## src/rtl/deser_flex_pkg.sv

```systemverilog
// Shared types and helpers for the flexible-width deserialiser.
package deser_flex_pkg;

  typedef enum logic {
    IDLE = 1'b0,
    ACC  = 1'b1
  } state_t;

  // A zero or out-of-range length means "a full word".
  function automatic int eff_len(input int len, input int beats);
    return (len == 0 || len > beats) ? beats : len;
  endfunction

endpackage

```

## src/rtl/deser_flex_out_reg.sv

```systemverilog
// Valid/ready output register. A completion that arrives while a word is
// still held is dropped and flagged with a one-cycle overflow pulse.
module deser_flex_out_reg #(
  parameter int DATA_W = 16,
  parameter int LEN_W  = 5
) (
  input  logic              clk,
  input  logic              rst_n,
  input  logic              load,
  input  logic [DATA_W-1:0] load_data,
  input  logic [LEN_W-1:0]  load_beats,
  input  logic              ready,
  output logic [DATA_W-1:0] data,
  output logic [LEN_W-1:0]  beats,
  output logic              valid,
  output logic              overflow
);

  logic free;
  assign free = !valid || ready;

  always_ff @(posedge clk or negedge rst_n) begin
    if (!rst_n) begin
      data     <= '0;
      beats    <= '0;
      valid    <= 1'b0;
      overflow <= 1'b0;
    end else begin
      overflow <= load && !free;
      if (load && free) begin
        data  <= load_data;
        beats <= load_beats;
        valid <= 1'b1;
      end else if (ready) begin
        valid <= 1'b0;
      end
    end
  end

endmodule

```

## src/rtl/deser_flex.sv

```systemverilog
// Deserialiser: packs LANES-bit beats into DATA_W-bit words of run-time
// selectable length, MSB- or LSB-first, with flush of partial words.
module deser_flex
  import deser_flex_pkg::*;
#(
  parameter  int DATA_W = 16,
  parameter  int LANES  = 1,
  localparam int BEATS  = DATA_W / LANES,
  localparam int LEN_W  = $clog2(BEATS + 1)
) (
  input  logic              clk_i,
  input  logic              arst_n_i,
  input  logic [LANES-1:0]  data_i,
  input  logic              data_val_i,
  input  logic [LEN_W-1:0]  len_i,
  input  logic              msb_first_i,
  input  logic              flush_i,
  output logic [DATA_W-1:0] deser_data_o,
  output logic [LEN_W-1:0]  deser_beats_o,
  output logic              deser_data_val_o,
  input  logic              deser_data_ready_i,
  output logic              overflow_o
);

  if (DATA_W % LANES != 0) begin : g_bad_cfg
    $error("deser_flex: DATA_W must be a multiple of LANES");
  end

  state_t            state;
  logic [LEN_W-1:0]  cnt;
  logic [LEN_W-1:0]  len_q;
  logic              msb_q;
  logic [DATA_W-1:0] acc;

  logic [LEN_W-1:0]  eff;
  logic [LEN_W-1:0]  word_len;
  logic              word_msb;
  logic [LEN_W-1:0]  cnt_nxt;
  logic [DATA_W-1:0] acc_nxt;
  logic              cmpl;
  logic [DATA_W-1:0] cmpl_data;
  logic [LEN_W-1:0]  cmpl_beats;

  // Length and mode are latched on the first beat; acc and cnt are zero in IDLE.
  always_comb begin
    eff      = LEN_W'(eff_len(int'(len_i), BEATS));
    word_len = (state == IDLE) ? eff : len_q;
    word_msb = (state == IDLE) ? msb_first_i : msb_q;
    cnt_nxt  = cnt + 1'b1;
    if (word_msb) acc_nxt = (acc << LANES) | DATA_W'(data_i);
    else          acc_nxt = acc | (DATA_W'(data_i) << (LANES * int'(cnt)));
    cmpl       = 1'b0;
    cmpl_data  = acc;
    cmpl_beats = cnt;
    if (data_val_i) begin
      cmpl       = (cnt_nxt == word_len) || flush_i;
      cmpl_data  = acc_nxt;
      cmpl_beats = cnt_nxt;
    end else if (flush_i && state == ACC) begin
      cmpl = 1'b1;
    end
  end

  always_ff @(posedge clk_i or negedge arst_n_i) begin
    if (!arst_n_i) begin
      state <= IDLE;
      cnt   <= '0;
      acc   <= '0;
      len_q <= '0;
      msb_q <= 1'b0;
    end else if (cmpl) begin
      state <= IDLE;
      cnt   <= '0;
      acc   <= '0;
    end else if (data_val_i) begin
      state <= ACC;
      cnt   <= cnt_nxt;
      acc   <= acc_nxt;
      if (state == IDLE) begin
        len_q <= eff;
        msb_q <= msb_first_i;
      end
    end
  end

  deser_flex_out_reg #(
    .DATA_W (DATA_W),
    .LEN_W  (LEN_W)
  ) u_out_reg (
    .clk        (clk_i),
    .rst_n      (arst_n_i),
    .load       (cmpl),
    .load_data  (cmpl_data),
    .load_beats (cmpl_beats),
    .ready      (deser_data_ready_i),
    .data       (deser_data_o),
    .beats      (deser_beats_o),
    .valid      (deser_data_val_o),
    .overflow   (overflow_o)
  );

endmodule

```

## config.mk

```make
export PLATFORM = asap7
export DESIGN_NAME = deser_flex
export DESIGN_NICKNAME = d
export VERILOG_FILES = /design/src/rtl/deser_flex_pkg.sv /design/src/rtl/deser_flex_out_reg.sv /design/src/rtl/deser_flex.sv
export SDC_FILE = /design/constraint.sdc
export NUM_CORES = 1
export LEC_CHECK = 0
export BUFFER_PORTS_ARGS = -buffer_cell BUFx2_ASAP7_75t_R
export CORE_MARGIN = 1
export CORE_UTILIZATION = 25
export CORNER = TC
export CTS_CLUSTER_SIZE = 20
export DETAILED_ROUTE_END_ITERATION = 16
export GPL_ROUTABILITY_DRIVEN = 0
export SKIP_CTS_REPAIR_TIMING = 1
export SYNTH_ARGS = -nofsm -noshare
export SYNTH_HDL_FRONTEND = slang
export SYNTH_SLANG_ARGS = --single-unit
export TNS_END_PERCENT = 10
```

## constraint.sdc

```tcl
# times in ps, capacitances in fF
create_clock -name clk_i -period 408 [get_ports clk_i]
set_input_delay 20.4 -clock clk_i [delete_from_list [all_inputs] [get_ports clk_i]]
set_output_delay 20.4 -clock clk_i [all_outputs]
set_load 5 [all_outputs]
```

## asap7_excerpts/config.mk

```make
# From asap7/config.mk (excerpt)
# The design's config.mk overrides what is set with ?=.
export DONT_USE_CELLS          = *x1p*_ASAP7* *xp*_ASAP7*
export DONT_USE_CELLS          += SDF* ICG*
export IO_PLACER_H             ?= M4
export IO_PLACER_V             ?= M5
export MIN_ROUTING_LAYER       ?= M2
export MIN_CLK_ROUTING_LAYER   ?= M4
export MAX_ROUTING_LAYER       ?= M7
```

## asap7_excerpts/tech.lef

```lef
# From asap7/lef/asap7_tech_1x_201209.lef (excerpt)
LAYER M1
  TYPE ROUTING ;
  DIRECTION VERTICAL ;
  PITCH 0.036 ;
  WIDTH 0.018 ;
END M1
LAYER M2
  TYPE ROUTING ;
  DIRECTION HORIZONTAL ;
  WIDTH 0.018 ;
  PITCH 0.045 0.036 ;
END M2
LAYER M3
  TYPE ROUTING ;
  DIRECTION VERTICAL ;
  PITCH 0.036 ;
  WIDTH 0.018 ;
END M3
LAYER M4
  TYPE ROUTING ;
  DIRECTION HORIZONTAL ;
  PITCH 0.048 ;
  WIDTH 0.024 ;
END M4
LAYER M5
  TYPE ROUTING ;
  DIRECTION VERTICAL ;
  PITCH 0.048 ;
  WIDTH 0.024 ;
END M5
LAYER M6
  TYPE ROUTING ;
  DIRECTION HORIZONTAL ;
  PITCH 0.064 ;
  WIDTH 0.032 ;
END M6
LAYER M7
  TYPE ROUTING ;
  DIRECTION VERTICAL ;
  PITCH 0.064 ;
  WIDTH 0.032 ;
  TYPE ROUTING ;
  DIRECTION VERTICAL ;
END M7
# From asap7/lef/asap7sc7p5t_28_R_1x_220121a.lef (excerpt)
SITE asap7sc7p5t
  CLASS CORE ;
  SIZE 0.054 BY 0.270 ;
END asap7sc7p5t
```

## asap7_excerpts/setRC.tcl

```tcl
# From asap7/setRC.tcl (excerpt)
# kohm/um and fF/um, for estimates until the routed wires are extracted.
set_layer_rc -layer M2 -resistance 4.62311E-02 -capacitance 1.84542E-01
set_layer_rc -layer M3 -resistance 3.63251E-02 -capacitance 1.53955E-01
set_layer_rc -layer M4 -resistance 2.03083E-02 -capacitance 1.89434E-01
set_layer_rc -layer M5 -resistance 1.93005E-02 -capacitance 1.71593E-01
set_layer_rc -layer M6 -resistance 1.18619E-02 -capacitance 1.76146E-01
set_layer_rc -layer M7 -resistance 1.25311E-02 -capacitance 1.47030E-01
set_wire_rc -signal -resistance 3.23151E-02 -capacitance 1.73323E-01
set_wire_rc -clock -resistance 5.13971E-02 -capacitance 1.44549E-01
```

## asap7_excerpts/cells.lib

```liberty
/* Excerpt of the cell library that the flow read, with its values unchanged. Cells: for some kinds
   of gate, the type with the most instances after synthesis (run 1). Some cells of the worst setup
   path after layout (run 1) are included. Some of that path's arcs have their delay table, in full.
   Where several tables fit an arc's edges, the slowest sets its delay; tables that set no delay on
   this path are left out. Units and nominal conditions, the same in each file, are given once.
   Other cells, attributes and tables are omitted. */
/* asap7/lib/NLDM/asap7sc7p5t_INVBUF_RVT_TT_nldm_220122.lib.gz */
library (asap7sc7p5t_INVBUF_RVT_TT_nldm_211120) {
  delay_model : table_lookup;
  capacitive_load_unit (1,ff);
  leakage_power_unit : "1pW";
  time_unit : "1ps";
  voltage_unit : "1V";
  nom_temperature : 25;
  nom_voltage : 0.7;
  operating_conditions (PVT_0P7V_25C) {
    process : 1;
    temperature : 25;
    voltage : 0.7;
  }
  cell (INVx1_ASAP7_75t_R) {
    area : 0.04374;
    leakage_power () {
      value : 51.1588;
    }
    pin (Y) {
      direction : output;
      function : "!A";
    }
    pin (A) {
      direction : input;
      capacitance : 0.619928;
    }
  }
}
/* asap7/lib/NLDM/asap7sc7p5t_OA_RVT_TT_nldm_211120.lib.gz */
library (asap7sc7p5t_OA_RVT_TT_nldm_211120) {
  lu_table_template (delay_template_7x7_x1) {
    variable_1 : input_net_transition;
    variable_2 : total_output_net_capacitance;
  }
  cell (OA211x2_ASAP7_75t_R) {
    area : 0.11664;
    leakage_power () {
      value : 158.446;
    }
    pin (Y) {
      direction : output;
      function : "(A1 * B * C) + (A2 * B * C)";
    }
    pin (A1) {
      direction : input;
      capacitance : 0.488092;
    }
    pin (A2) {
      direction : input;
      capacitance : 0.516908;
    }
    pin (B) {
      direction : input;
      capacitance : 0.393812;
    }
    pin (C) {
      direction : input;
      capacitance : 0.404454;
    }
  }
  cell (OA22x2_ASAP7_75t_R) {
    area : 0.1458;
    pin (Y) {
      direction : output;
      function : "(A1 * B1) + (A1 * B2) + (A2 * B1) + (A2 * B2)";
      timing () {
        related_pin : "B2";
        timing_sense : positive_unate;
        timing_type : combinational;
        when : "(A1 * A2 * !B1)";
        cell_fall (delay_template_7x7_x1) {
          index_1 ("5, 10, 20, 40, 80, 160, 320");
          index_2 ("1.44, 2.88, 5.76, 11.52, 23.04, 46.08, 92.16");
          values ( \
            "25.9461, 29.4837, 35.2501, 45.3715, 64.4469, 101.972, 176.787", \
            "27.3807, 30.8889, 36.6749, 46.7984, 65.8718, 103.405, 178.217", \
            "30.4846, 33.9887, 39.7747, 49.9023, 68.9816, 106.517, 181.338", \
            "37.0218, 40.5222, 46.3341, 56.4582, 75.5525, 113.087, 187.903", \
            "47.0206, 50.6857, 56.6322, 66.9272, 86.0412, 123.582, 198.405", \
            "60.7144, 64.7178, 70.9491, 81.3206, 100.513, 138.221, 213.045", \
            "79.503, 84.0366, 90.7576, 101.419, 120.717, 158.307, 233.336" \
          );
        }
      }
    }
    pin (A1) {
      direction : input;
      capacitance : 0.547235;
    }
    pin (A2) {
      direction : input;
      capacitance : 0.585863;
    }
    pin (B1) {
      direction : input;
      capacitance : 0.500152;
    }
    pin (B2) {
      direction : input;
      capacitance : 0.554659;
    }
  }
}
/* asap7/lib/NLDM/asap7sc7p5t_SEQ_RVT_TT_nldm_220123.lib */
library (asap7sc7p5t_SEQ_RVT_TT_nldm_220123) {
  lu_table_template (delay_template_7x7) {
    variable_1 : input_net_transition;
    variable_2 : total_output_net_capacitance;
  }
  cell (DFFASRHQNx1_ASAP7_75t_R) {
    area : 0.37908;
    leakage_power () {
      value : 288.555;
    }
    pin (QN) {
      direction : output;
      function : "IQN";
      timing () {
        related_pin : "CLK";
        timing_sense : non_unate;
        timing_type : rising_edge;
        cell_fall (delay_template_7x7) {
          index_1 ("5, 10, 20, 40, 80, 160, 320");
          index_2 ("0.72, 1.44, 2.88, 5.76, 11.52, 23.04, 46.08");
          values ( \
            "52.3163, 58.133, 67.2161, 80.6453, 102.26, 141.037, 216.121", \
            "54.0278, 59.8579, 68.9454, 82.3745, 103.994, 142.767, 217.848", \
            "57.3852, 63.2169, 72.3062, 85.7377, 107.359, 146.133, 221.215", \
            "63.0432, 68.8819, 77.9739, 91.4094, 113.046, 151.79, 226.828", \
            "71.2421, 77.1001, 86.1947, 99.6339, 121.274, 160.028, 235.072", \
            "82.509, 88.3227, 97.4044, 110.844, 132.466, 171.227, 246.26", \
            "97.6352, 103.419, 112.47, 125.896, 147.549, 186.348, 261.403" \
          );
        }
      }
    }
    pin (CLK) {
      direction : input;
      capacitance : 0.462899;
    }
    pin (D) {
      direction : input;
      capacitance : 0.561679;
    }
    pin (RESETN) {
      direction : input;
      capacitance : 0.73979;
    }
    pin (SETN) {
      direction : input;
      capacitance : 1.07945;
    }
    ff (IQN,IQNN) {
      clear : "!SETN";
      clocked_on : "CLK";
      next_state : "!D";
      preset : "!RESETN";
    }
  }
}
```

Yosys cells after proc, flatten, opt, wreduce, memory -nomap -nowiden. Cells that the tools add are included.

Register bits after elaboration: 51. Word-level logic and storage cells: 42.

Reduce and logical (&&, ||, !) cells: 12. Shift-type cells: 1. Multiplexer cells: 14. Bitwise logic cells: 3. Add/subtract/negate cells: 1. Eq/ne operators: 1. Magnitude comparators: 1.

Operator list (number): $mux W16 (3); $mux W5 (4); $or A16 B1 Y16 (1); $or A16 B16 Y16 (1); $shl A1 B5 Y16 (1); $mux W1 (7); $add A5 B1 Y5 const B (1); $eq A5 B5 Y1 (1); $gt A5 B5 Y1 const B (1); $logic_not A5 Y1 (1); $reduce_bool A2 Y1 (2); $logic_and A1 B1 Y1 (3); $logic_or A1 B1 Y1 (3); $logic_not A1 Y1 (2); $reduce_and A2 Y1 (1); $not A1 Y1 (1).

Longest topological paths before layout. Gate-level depths: netlist (run 1).

Depth in word-level cells: 9. Depth in mapped cells: 9. Depth with buffers taken out: 6.

Cells and area by module. A second synthesis (run 1) with hierarchy kept.

Cell total of the unflattened synthesis: 311. Area, all modules: 44.848 µm².

Modules (own cells, without submodules): deser_flex (times used 1, cells each 212, seq. area each 10.614 µm², area an instance 29.845 µm²); deser_flex_out_reg (times used 1, cells each 99, seq. area each 8.719 µm², area an instance 15.003 µm²).

Worst setup path after synthesis (run 1). Ideal clock, no wire load.

Kind: register -> register. Start point: register cnt[1]. End point: register len_q[0]. Buffers on the path: 2. Arrival time: 307.1 ps. Setup slack: 73.8 ps. Clock period less this slack: 334.2 ps. Setup time: 27.1 ps. Stages on the path, launching flop included: 9. Data required time: 380.9 ps. Cell sequence: DFFASRHQNx1 > OR3x1 > XNOR2x1 > XNOR2x1 > OR4x1 > BUFx6f > BUFx6f > OA211x2 > OAI22x1.

Cells in the longest elaborated chain, start to end: 6.

RTL lines: start, declared (line deser_flex.sv:30) `logic [LEN_W-1:0] cnt;`; start signal, assigned (line deser_flex.sv:77) `cnt <= cnt_nxt;`; $add A5 B1 Y5 (line deser_flex.sv:49) `cnt_nxt = cnt + 1'b1;`; $eq A5 B5 Y1 (line deser_flex.sv:56) `cmpl = (cnt_nxt == word_len) || flush_i;`; $logic_or A1 B1 Y1 (line deser_flex.sv:56); $mux W1 (line deser_flex.sv:55) `if (data_val_i) begin`; $not A1 Y1 (no source line); $reduce_and A2 Y1 (no source line); end signal, assigned (line deser_flex.sv:69) `len_q <= '0;`; end signal, assigned (line deser_flex.sv:80) `len_q <= eff;`; end, declared (line deser_flex.sv:31) `logic [LEN_W-1:0] len_q;`.

No other way between the ends. A chain may end at the register's enable or synchronous reset.

Worst setup path after layout (run 1).
Start point: register state. End point: register state.

Cells in the longest elaborated chain, start to end: 5. Elaborated cells between the ends (all ways): 8. Those cells by class: eq/ne: 1; mux: 4; reduce/logical: 3.

RTL lines: start, declared (line deser_flex.sv:29) `state_t state;`; start signal, assigned (line deser_flex.sv:66) `state <= IDLE;`; start signal, assigned (line deser_flex.sv:72) `state <= IDLE;`; start signal, assigned (line deser_flex.sv:76) `state <= ACC;`; $mux W5; $eq A5 B5 Y1 (line deser_flex.sv:56); $logic_or A1 B1 Y1 (line deser_flex.sv:56); $mux W1 (*) (line deser_flex.sv:55); $mux W1 / $reduce_bool A2 Y1 (equally long branches).

Mark *: on every way between the ends. The rest lies on a longest branch, timed or not.

Cells and area after synthesis (run 1), for the excerpt's cell types.
Instances and area: DFFASRHQNx1 (number 51, area 19.333 µm²); OA211x2 (number 41, area 4.782 µm²); INVx1 (number 39, area 1.706 µm²); OA22x2 (number 2, area 0.292 µm²); other types (26) (number 146, area 15.980 µm²); total (number 279, area 42.092 µm²).

Slew, load and delay along the final worst setup path (run 1). Extracted parasitics: loads include the wires, and delays are computed at the effective capacitance, not at the whole load.

Kind: register -> register. Launch clock arrival: 58.5 ps.

Arc by arc: DFFASRHQNx1 (arc CLK to QN, transitions rise to fall, wire delay to the input 0.0 ps, input transition 28.8 ps, fanout 8, output load 5.38 fF, arc delay 86.2 ps, arrival at the output 144.6 ps); INVx1 (arc A to Y, transitions fall to rise, wire delay to the input 0.4 ps, input transition 56.2 ps, fanout 6, output load 5.04 fF, arc delay 42.2 ps, arrival at the output 187.3 ps); OA31x2 (arc A1 to Y, transitions rise to rise, wire delay to the input 0.5 ps, input transition 56.8 ps, fanout 1, output load 1.13 fF, arc delay 42.1 ps, arrival at the output 229.9 ps); XNOR2x2 (arc B to Y, transitions rise to fall, wire delay to the input 0.1 ps, input transition 12.7 ps, fanout 1, output load 0.67 fF, arc delay 34.4 ps, arrival at the output 264.4 ps); OR4x1 (arc D to Y, transitions fall to fall, wire delay to the input 0.1 ps, input transition 9.2 ps, fanout 8, output load 6.17 fF, arc delay 60.4 ps, arrival at the output 324.8 ps); OA21x2 (arc A2 to Y, transitions fall to fall, wire delay to the input 0.3 ps, input transition 52.0 ps, fanout 24, output load 18.65 fF, arc delay 64.4 ps, arrival at the output 389.5 ps); OA22x2 (arc B2 to Y, transitions fall to fall, wire delay to the input 8.3 ps, input transition 79.9 ps, fanout 1, output load 0.75 fF, arc delay 45.2 ps, arrival at the output 443.0 ps).

Arrival time: 443.1 ps. Data required time: 465.8 ps. Setup slack: 22.7 ps.

==> results of run 1 <==
-- sequential cells by signal (all words and copies together) (netlist names), 5 cells and up --
signal	cells
len_q	5
cnt	5
u_out_reg.data	16
acc	16
u_out_reg.beats	5
-- final cells by class --
| class | count | area, µm² | area share, % |
|---|---|---|---|
| clock buffer | 6 | 0.685 | 1.39 |
| inverter | 39 | 1.71 | 3.46 |
| timing repair buffer | 46 | 3.43 | 6.94 |
| tap | 94 | 2.74 | 5.56 |
| sequential | 51 | 19.3 | 39.2 |
| multi-input combinational | 169 | 19.0 | 38.6 |
| clock inverter | 2 | 0.190 | 0.384 |
| tie | 51 | 2.23 | 4.52 |
-- Yosys cell counts (all sizes together), types with 2 or more instances --
library cell / count
OA22: 2
OR4: 3
NAND2: 3
DFFASRHQN: 51
OAI22: 3
AOI21: 19
OA31: 2
BUF: 19
XNOR2: 10
AO221: 2
OR3: 8
OAI21: 4
AND2: 5
AO21: 22
OR2: 8
OA211: 41
NAND3: 2
INV: 39
OA21: 26
NOR2: 6
-- logic make-up (layout without fill, tap and decap cells) --
family | count (synthesis) | count (layout) | synth area share [%]
XOR/XNOR | 11 | 11 | 4.30
AND/OR/NAND/NOR | 36 | 36 | 8.24
buffers and inverters | 58 | 93 | 8.76
flip-flops | 51 | 51 | 45.9
other | 1 | 51 | 0.104
AO/OA/AOI/OAI | 122 | 122 | 32.7
-- power by group through the flow --
stage | sequential, W | clock [W] | combinational, W
4_1_cts | 0.000217 | 0.0000849 | 0.000295
5_1_grt | 0.000219 | 0.0000896 | 0.000308
3_5_place_dp | 0.000222 | 0 | 0.000294
3_3_place_gp | 0.000221 | 0 | 0.000293
6_report | 0.000217 | 0.0000829 | 0.000292
2_1_floorplan | 0.000216 | 0 | 0.000254
-- worst paths after layout --
check	from	end	slack (ps)	cells after the start
worst max-delay path	state	state	23	6
worst min-delay path	arst_n_i	cnt[2]	-5	1
worst max register to register	state	state	23	6
worst min register to register	len_q[1]	len_q[1]	56	1
max in group asynchronous	arst_n_i	u_out_reg.beats[1]	351	1
min in group clk_i	len_i[4]	len_q[0]	11	4
-- worst max-delay path: stages, from the launching register on --
cell,delay [ps]
DFFASRHQNx1,86
INVx1,42
OA31x2,42
XNOR2x2,34
OR4x1,60
OA21x2,64
OA22x2,45
-- stage by stage --
| step | cells | instance area [µm²] |
|---|---|---|
| after floorplan | 329 | 44.3 |
| after global placement | 443 | 48.0 |
| after detailed placement | 443 | 48.0 |
| after CTS | 451 | 48.8 |
| after global routing | 458 | 49.3 |
| final | 458 | 49.3 |
-- metal layers --
layer	GRT usage, %	wire [µm]	vias up
M7	0	0	-
M6	0	0	0
M5	1.09	15	0
M4	1.56	46	26
M3	9.28	426	101
M2	11.0	356	1654
M1	-	-	1080
==> out/metrics.yaml, run 1 <==
synth_cells: 279
dp_hpwl_um: 608
grt.overflow.total: 0
seq_area_frac_synth_pct: 45.9
tritoncts: "built"
crit_type: "flip-flop to flip-flop"
synth_top_area_cell: "DFFASRHQNx1"
slew_headroom_pct: 20.5
fin_ws_ps: 22.7
final_util_pct: 30.1
grt_pass1_wl_um: 1370
worstSetupStartpointType: "flip-flop"
io_pins: 35
seq_power_share_pct: 36.6
clock_sinks: 51
synth_flop_cell: "DFFASRHQNx1"
synth.area.top_cells: "DFFASRHQNx1, OA211x2, OA21x2"
final_antenna_net_count: 0
ir_drop_v: 0.00260
synth.distinct_cells: 30
cts_buffer_depth: 2
fp.dieW_um: 15.0
vias: 2861
cellLeakagePower_nw: 31.0
whs_ps: -4.88
post-place-ws_ps: 30.0
cts_root_buffer: "BUFx4"
synth-async-reset-ratio_pct: 100
finalPower_w: 0.000592
final_cell_mix: "DFFASRHQNx1, TIEHIx1, OA211x2, BUFx2, INVx1"
insertion_delay_ps: 60
yosys_warnings: 1
syn_avg_cell_area_um2: 0.151
grt_pass1_vias: 2658
cts-htree-levels: 2
numCtsBuffers: 5
die-area_um2: 224
first_iter_violations: 90
fillers: 766
cp.required_ps: 466
internal_power_w: 0.000358
fin_crit_sh_pct: 94.4
switching_share_pct: 39.6
pwr-share-comb_pct: 49.4
totalWireLength_um: 845
initial_core_util_pct: 25.7
timing.fmax_mhz: 2600
setup_viol: 0
tns_ps: 0
port-buffer-count: 34
drc_errors: 0
end_kind: "flip-flop"
wl_per_cell_um: 1.84
power_density_nw_per_um2: 12000
hold_viol: 9
syn2layout_area_growth_pct: 17.2
first_pass_iters: 3
netlist.area_leader.share_pct: 45.9
worst_pin_slew_ps: 254
syn_area_um2: 42.1
layout.nets: 375
grt.total_usage_pct: 4.71
p_sw_w: 0.000234
num_rows: 47
clk_pin_slew_ps: 30
rsz0062_at_grt: "false"
via_per_inst: 6.25
clkPwrFrac_pct: 14.0
maxCapViolCount: 0
status: "finished, violations left"
hold_class: "input pin to async pin"
cp.arrival_ps: 443
die_h_um: 15.0
fin_crit_ps: 385
report.final.slew_viol_count: 0
finClkSkew_ps: 4.47
core_area_um2: 164
diodes: 0
path_max_fanout: 24
violations: "hold timing"
grt_max_degree: 52
drive_above_1_share_pct: 40.9
synth-seq-cells: 51
No activity file was read; power rests on OpenSTA's default activity.
==> run 2, diff against run 1 <==
--- a/config.mk
+++ b/config.mk
@@ -12,6 +12,7 @@
 export CTS_CLUSTER_SIZE = 20
 export DETAILED_ROUTE_END_ITERATION = 16
 export GPL_ROUTABILITY_DRIVEN = 0
+export PLACE_DENSITY = 0.51
 export SKIP_CTS_REPAIR_TIMING = 1
 export SYNTH_ARGS = -nofsm -noshare
 export SYNTH_HDL_FRONTEND = slang
==> out/metrics.yaml, run 2 (same netlist as run 1, synthesis figures left out) <==
r2r_end: "u_out_reg.data[0]"
cp.required_ps: 464  # -2 ps
fp.dieW_um: 15.0  # unchanged
wl_per_cell_um: 1.93  # +4.8%
finalNonFillerCells: 457  # -0.22%
die-area_um2: 224  # unchanged
numCtsBuffers: 5  # unchanged
multi_input_area_um2: 19.0  # unchanged
setup_viol: 0  # unchanged
placed_cells_incl_taps: 442  # -0.23%
grt_pass1_vias: 2659  # +0.038%
timing.fmax_mhz: 2650  # +2.0%
totalWireLength_um: 884  # +4.6%
first_iter_violations: 47  # -48%
wl_m3_um: 440  # +3.3%
cts_root_buffer: "BUFx4"
largestRegisters: "acc: 16 flops, u_out_reg.data: 16 flops"
end_kind: "flip-flop"
via_per_inst: 6.35  # +1.6%
tritoncts: "built"
finClkSkew_ps: 3.95  # -0.517 ps
drive_above_1_share_pct: 40.8  # -0.16 points
diodes: 0  # unchanged
fin_ws_ps: 30.2  # +7.49 ps
crit_type: "flip-flop to flip-flop"
insertion_delay_ps: 61  # about the same
grt.total_usage_pct: 4.86  # +0.14 points
report.final.slew_viol_count: 0  # unchanged
clock_sinks: 51  # unchanged
cts_buffer_depth: 2  # unchanged
fillers: 782  # +2.1%
worstSetupStartpointType: "flip-flop"
tns_ps: 0  # unchanged
cts-htree-levels: 2  # unchanged
hold_viol: 0  # -9
final_cell_mix: "DFFASRHQNx1, TIEHIx1, OA211x2, BUFx2, INVx1"
syn2layout_area_growth_pct: 17.0
layout.nets: 374  # -0.27%
slew_headroom_pct: 28.5  # +8.0 points
fin_crit_ps: 378  # -7.49 ps
num_rows: 47  # unchanged
port-buffer-count: 34  # unchanged
power_density_nw_per_um2: 12100  # +0.40%
status: "completed"
worst_pin_slew_ps: 229  # -25.7 ps
post-place-ws_ps: 32.6  # +2.61 ps
path_max_fanout: 12  # -50%
ir_drop_v: 0.00209  # -20%
initial_core_util_pct: 25.7  # unchanged
cellLeakagePower_nw: 30.9  # -0.37%
fin_crit_sh_pct: 92.6  # -1.8 points
final_antenna_net_count: 0  # unchanged
dp_hpwl_um: 612  # +0.71%
core_area_um2: 164  # unchanged
grt_pass1_wl_um: 1390  # +0.95%
grt.overflow.total: 0  # unchanged
first_pass_iters: 3  # unchanged
cp.arrival_ps: 434  # -9 ps
maxCapViolCount: 0  # unchanged
grt_max_degree: 52  # unchanged
r2r_start: "cnt[0]"
drc_errors: 0  # unchanged
ff2ff_setup_slack_ps: 30  # +7 ps
clk_pin_slew_ps: 28  # about the same
io_pins: 35  # unchanged
dr_wl_m4_um: 60  # +30%
vias: 2900  # +1.4%
wl_m2_um: 366  # +2.8%
hold_class: "input pin to async pin"
seqCellArea_um2: 19.3  # unchanged
die_h_um: 15.0  # unchanged
rsz0062_at_grt: "false"
rr_worst_depth: 7  # +1
run 2: changes by cell type in the layout (fill, tap and decap cells not counted), sizes merged:
cell,before,now
BUF,52,51
run 2: worst max path at each step:
stage               startpoint                end  cells past startpoint
detailed placement      cnt[0]              state                      6
global route            cnt[0]  u_out_reg.data[8]                      7
floorplan               cnt[1]           len_q[0]                      8
CTS                     cnt[0]  u_out_reg.data[0]                      7
global placement        cnt[0]  u_out_reg.data[0]                      7
finish                  cnt[0]  u_out_reg.data[0]                      7
run 2: where the power goes:
group | switching (W) | leakage [nW] | internal [W]
registers | 0.0000278 | 8.28 | 0.000189
logic | 0.000158 | 21.5 | 0.000134
clock network | 0.0000513 | 1.07 | 0.0000334
run 2: cell type report:
class / instances / area share, %
clock buffers: 6 / 1.39
clock inverters: 2 / 0.385
inverters: 39 / 3.46
multi-input cells: 169 / 38.6
flip-flops and latches: 51 / 39.3
well taps: 94 / 5.57
tie cells: 51 / 4.53
repair buffers: 45 / 6.78
run 2: through the flow:
stage / hold WS (ps) / utilization [%] / power [W] / cell area [µm²]
floorplan: -0.763 / - / 0.000470 / 44.3
global placement: 54.6 / 29.2 / 0.000515 / 47.9
detailed placement: 53.4 / 29.2 / 0.000516 / 47.9
CTS: -18.1 / 29.8 / 0.000599 / 48.7
global route: 6.12 / 30.1 / 0.000618 / 49.3
finish: 1.32 / 30.1 / 0.000594 / 49.3
run 2: critical path: stages (launching register included):
cell         delay [ps]
DFFASRHQNx1         100
OR4x1                58
XNOR2x1              31
AO21x1               28
AO221x2              53
BUFx3                37
OA211x2              36
AO21x1               24
run 2: layer usage:
metal  share of wire (%)  track usage (%)  up-vias
M1                     -                -     1078
M2                    41             11.0     1683
M3                    50             9.67      115
M4                   6.8             1.94       24
M5                   1.8             1.05        0
M6                     0                0        0
M7                     0                0        -
==> run 3, diff against run 2 <==
==> constraint.sdc (replaced) <==
# times in ps, capacitances in fF
create_clock -name clk_i -period 408 [get_ports clk_i]
set_input_delay 40.8 -clock clk_i [delete_from_list [all_inputs] [get_ports clk_i]]
set_output_delay 40.8 -clock clk_i [all_outputs]
set_load 5 [all_outputs]
==> out/metrics.yaml, run 3 (same netlist as run 1, synthesis figures left out) <==
initial_core_util_pct: 25.7  # unchanged
largestRegisters: "acc: 16 flops, u_out_reg.data: 16 flops"
seqCellArea_um2: 19.3  # unchanged
slew_headroom_pct: 28.4  # -0.19 points
hold_viol: 0  # unchanged
cts-htree-levels: 2  # unchanged
tritoncts: "built"
port-buffer-count: 34  # unchanged
crit_type: "flip-flop to flip-flop"
fin_crit_sh_pct: 92.9  # +0.25 points
io_pins: 35  # unchanged
crit_family: "compound AO/OA/AOI/OAI gates"
fp.dieW_um: 15.0  # unchanged
dp_hpwl_um: 612  # unchanged
clk_pin_slew_ps: 29  # about the same
vias: 2901  # +0.034%
design_area_um2: 48.7  # -1.0%
cp_common_cell: "AO21x1"
cp.arrival_ps: 435  # about the same
cts_root_buffer: "BUFx4"
cts_buffer_depth: 2  # unchanged
timing.fmax_mhz: 2640  # -0.27%
worst_pin_slew_ps: 229  # +0.601 ps
worstSetupStartpointType: "flip-flop"
fin_crit_ps: 379  # +1.00 ps
ir_drop_v: 0.00210  # +0.48%
multi_input_area_um2: 19.0  # unchanged
status: "completed"
grt_pass1_wl_um: 1390  # unchanged
die_h_um: 15.0  # unchanged
via_per_inst: 6.45  # +1.6%
numCtsBuffers: 5  # unchanged
tns_ps: 0  # unchanged
maxCapViolCount: 0  # unchanged
rsz0062_at_grt: "false"
grt.overflow.total: 0  # unchanged
finClkSkew_ps: 3.94  # -0.0133 ps
setup_viol: 0  # unchanged
cellLeakagePower_nw: 30.4  # -1.7%
core_area_um2: 164  # unchanged
layout.nets: 367  # -1.9%
syn2layout_area_growth_pct: 15.8
first_pass_iters: 3  # unchanged
drc_errors: 0  # unchanged
clock_sinks: 51  # unchanged
whs_ps: 4.56  # +3.25 ps
fillers: 784  # +0.26%
num_rows: 47  # unchanged
cp_cell_sequence: "OR4x1 > XNOR2x1 > AO21x1 > AO221x2 > BUFx3 > OA211x2 > AO21x1"
place_area_um2: 47.9  # unchanged
final_antenna_net_count: 0  # unchanged
finalNonFillerCells: 450  # -1.5%
hold_class: "input pin to flip-flop"
final_cell_mix: "DFFASRHQNx1, TIEHIx1, OA211x2, INVx1, BUFx2"
power_density_nw_per_um2: 12200  # +0.84%
die-area_um2: 224  # unchanged
path_max_fanout: 12  # unchanged
slowest_stage: "DFFASRHQNx1"
totalWireLength_um: 881  # -0.34%
first_iter_violations: 50  # +6.4%
placed_cells_incl_taps: 442  # unchanged
drive_above_1_share_pct: 39.6  # -1.2 points
cp.required_ps: 464  # about the same
diodes: 0  # unchanged
grt.total_usage_pct: 4.86  # unchanged
grt_max_degree: 52  # unchanged
wl_per_cell_um: 1.96  # +1.2%
ff2ff_setup_slack_ps: 29  # about the same
end_kind: "flip-flop"
finalPower_w: 0.000592  # -0.20%
path_buf_inv: 1  # unchanged
grt_pass1_vias: 2659  # unchanged
insertion_delay_ps: 60  # about the same
critPathMaxStageDelay_ps: 101  # about the same
report.final.slew_viol_count: 0  # unchanged
## run 3: changes by cell type in the layout (fill, tap and decap cells not counted), sizes merged
cell	change
BUF	-7
## run 3: metal layers
layer / part of all wire (%) / routed length, µm / vias up / track usage (%)
M1: - / - / 1064 / -
M2: 41 / 364 / 1691 / 11.0
M3: 50 / 437 / 122 / 9.67
M4: 7.2 / 63 / 24 / 1.94
M5: 1.8 / 16 / 0 / 1.05
M6: 0 / 0 / 0 / 0
M7: 0 / 0 / - / 0
## run 3: path summary, 6_finish.rpt
path,cells after the start,end,start
min in group asynchronous,1,len_q[4],arst_n_i
max reg2reg,7,u_out_reg.data[0],cnt[0]
min,3,u_out_reg.valid,deser_data_ready_i
max in group asynchronous,1,acc[1],arst_n_i
min reg2reg,1,len_q[0],len_q[0]
max,7,u_out_reg.data[0],cnt[0]
## run 3: area by class of cell
type | instances | share of cell area, %
clock inverters | 2 | 0.389
inverters | 39 | 3.50
well taps | 94 | 5.62
repair buffers | 38 | 5.80
tie cells | 51 | 4.58
flip-flops and latches | 51 | 39.7
clock buffers | 6 | 1.41
multi-input cells | 169 | 39.0
## run 3: metrics by stage
| stage | utilization (%) | setup slack, ps |
|---|---|---|
| 3_3_place_gp | 29.2 | 32.7 |
| 5_1_grt | 29.8 | 15.6 |
| 3_5_place_dp | 29.2 | 32.6 |
| 4_1_cts | 29.8 | 28.0 |
| 6_report | 29.8 | 29.2 |
| 2_1_floorplan | - | 73.8 |
## run 3: worst register-to-register path: cells and delay by family, from the launching register on
kind / cells / stage delay, ps
and+or+nand+nor: 1 / 59
xor gates and xnor gates: 1 / 31
AOI/OAI and AO/OA: 4 / 143
DFF: 1 / 101
buffers and inverters: 1 / 41
## run 3: where the power goes
group	leakage, nW	switching [W]	internal (W)
logic	21.0	0.000157	0.000133
registers	8.28	0.0000280	0.000189
clock network	1.07	0.0000512	0.0000334
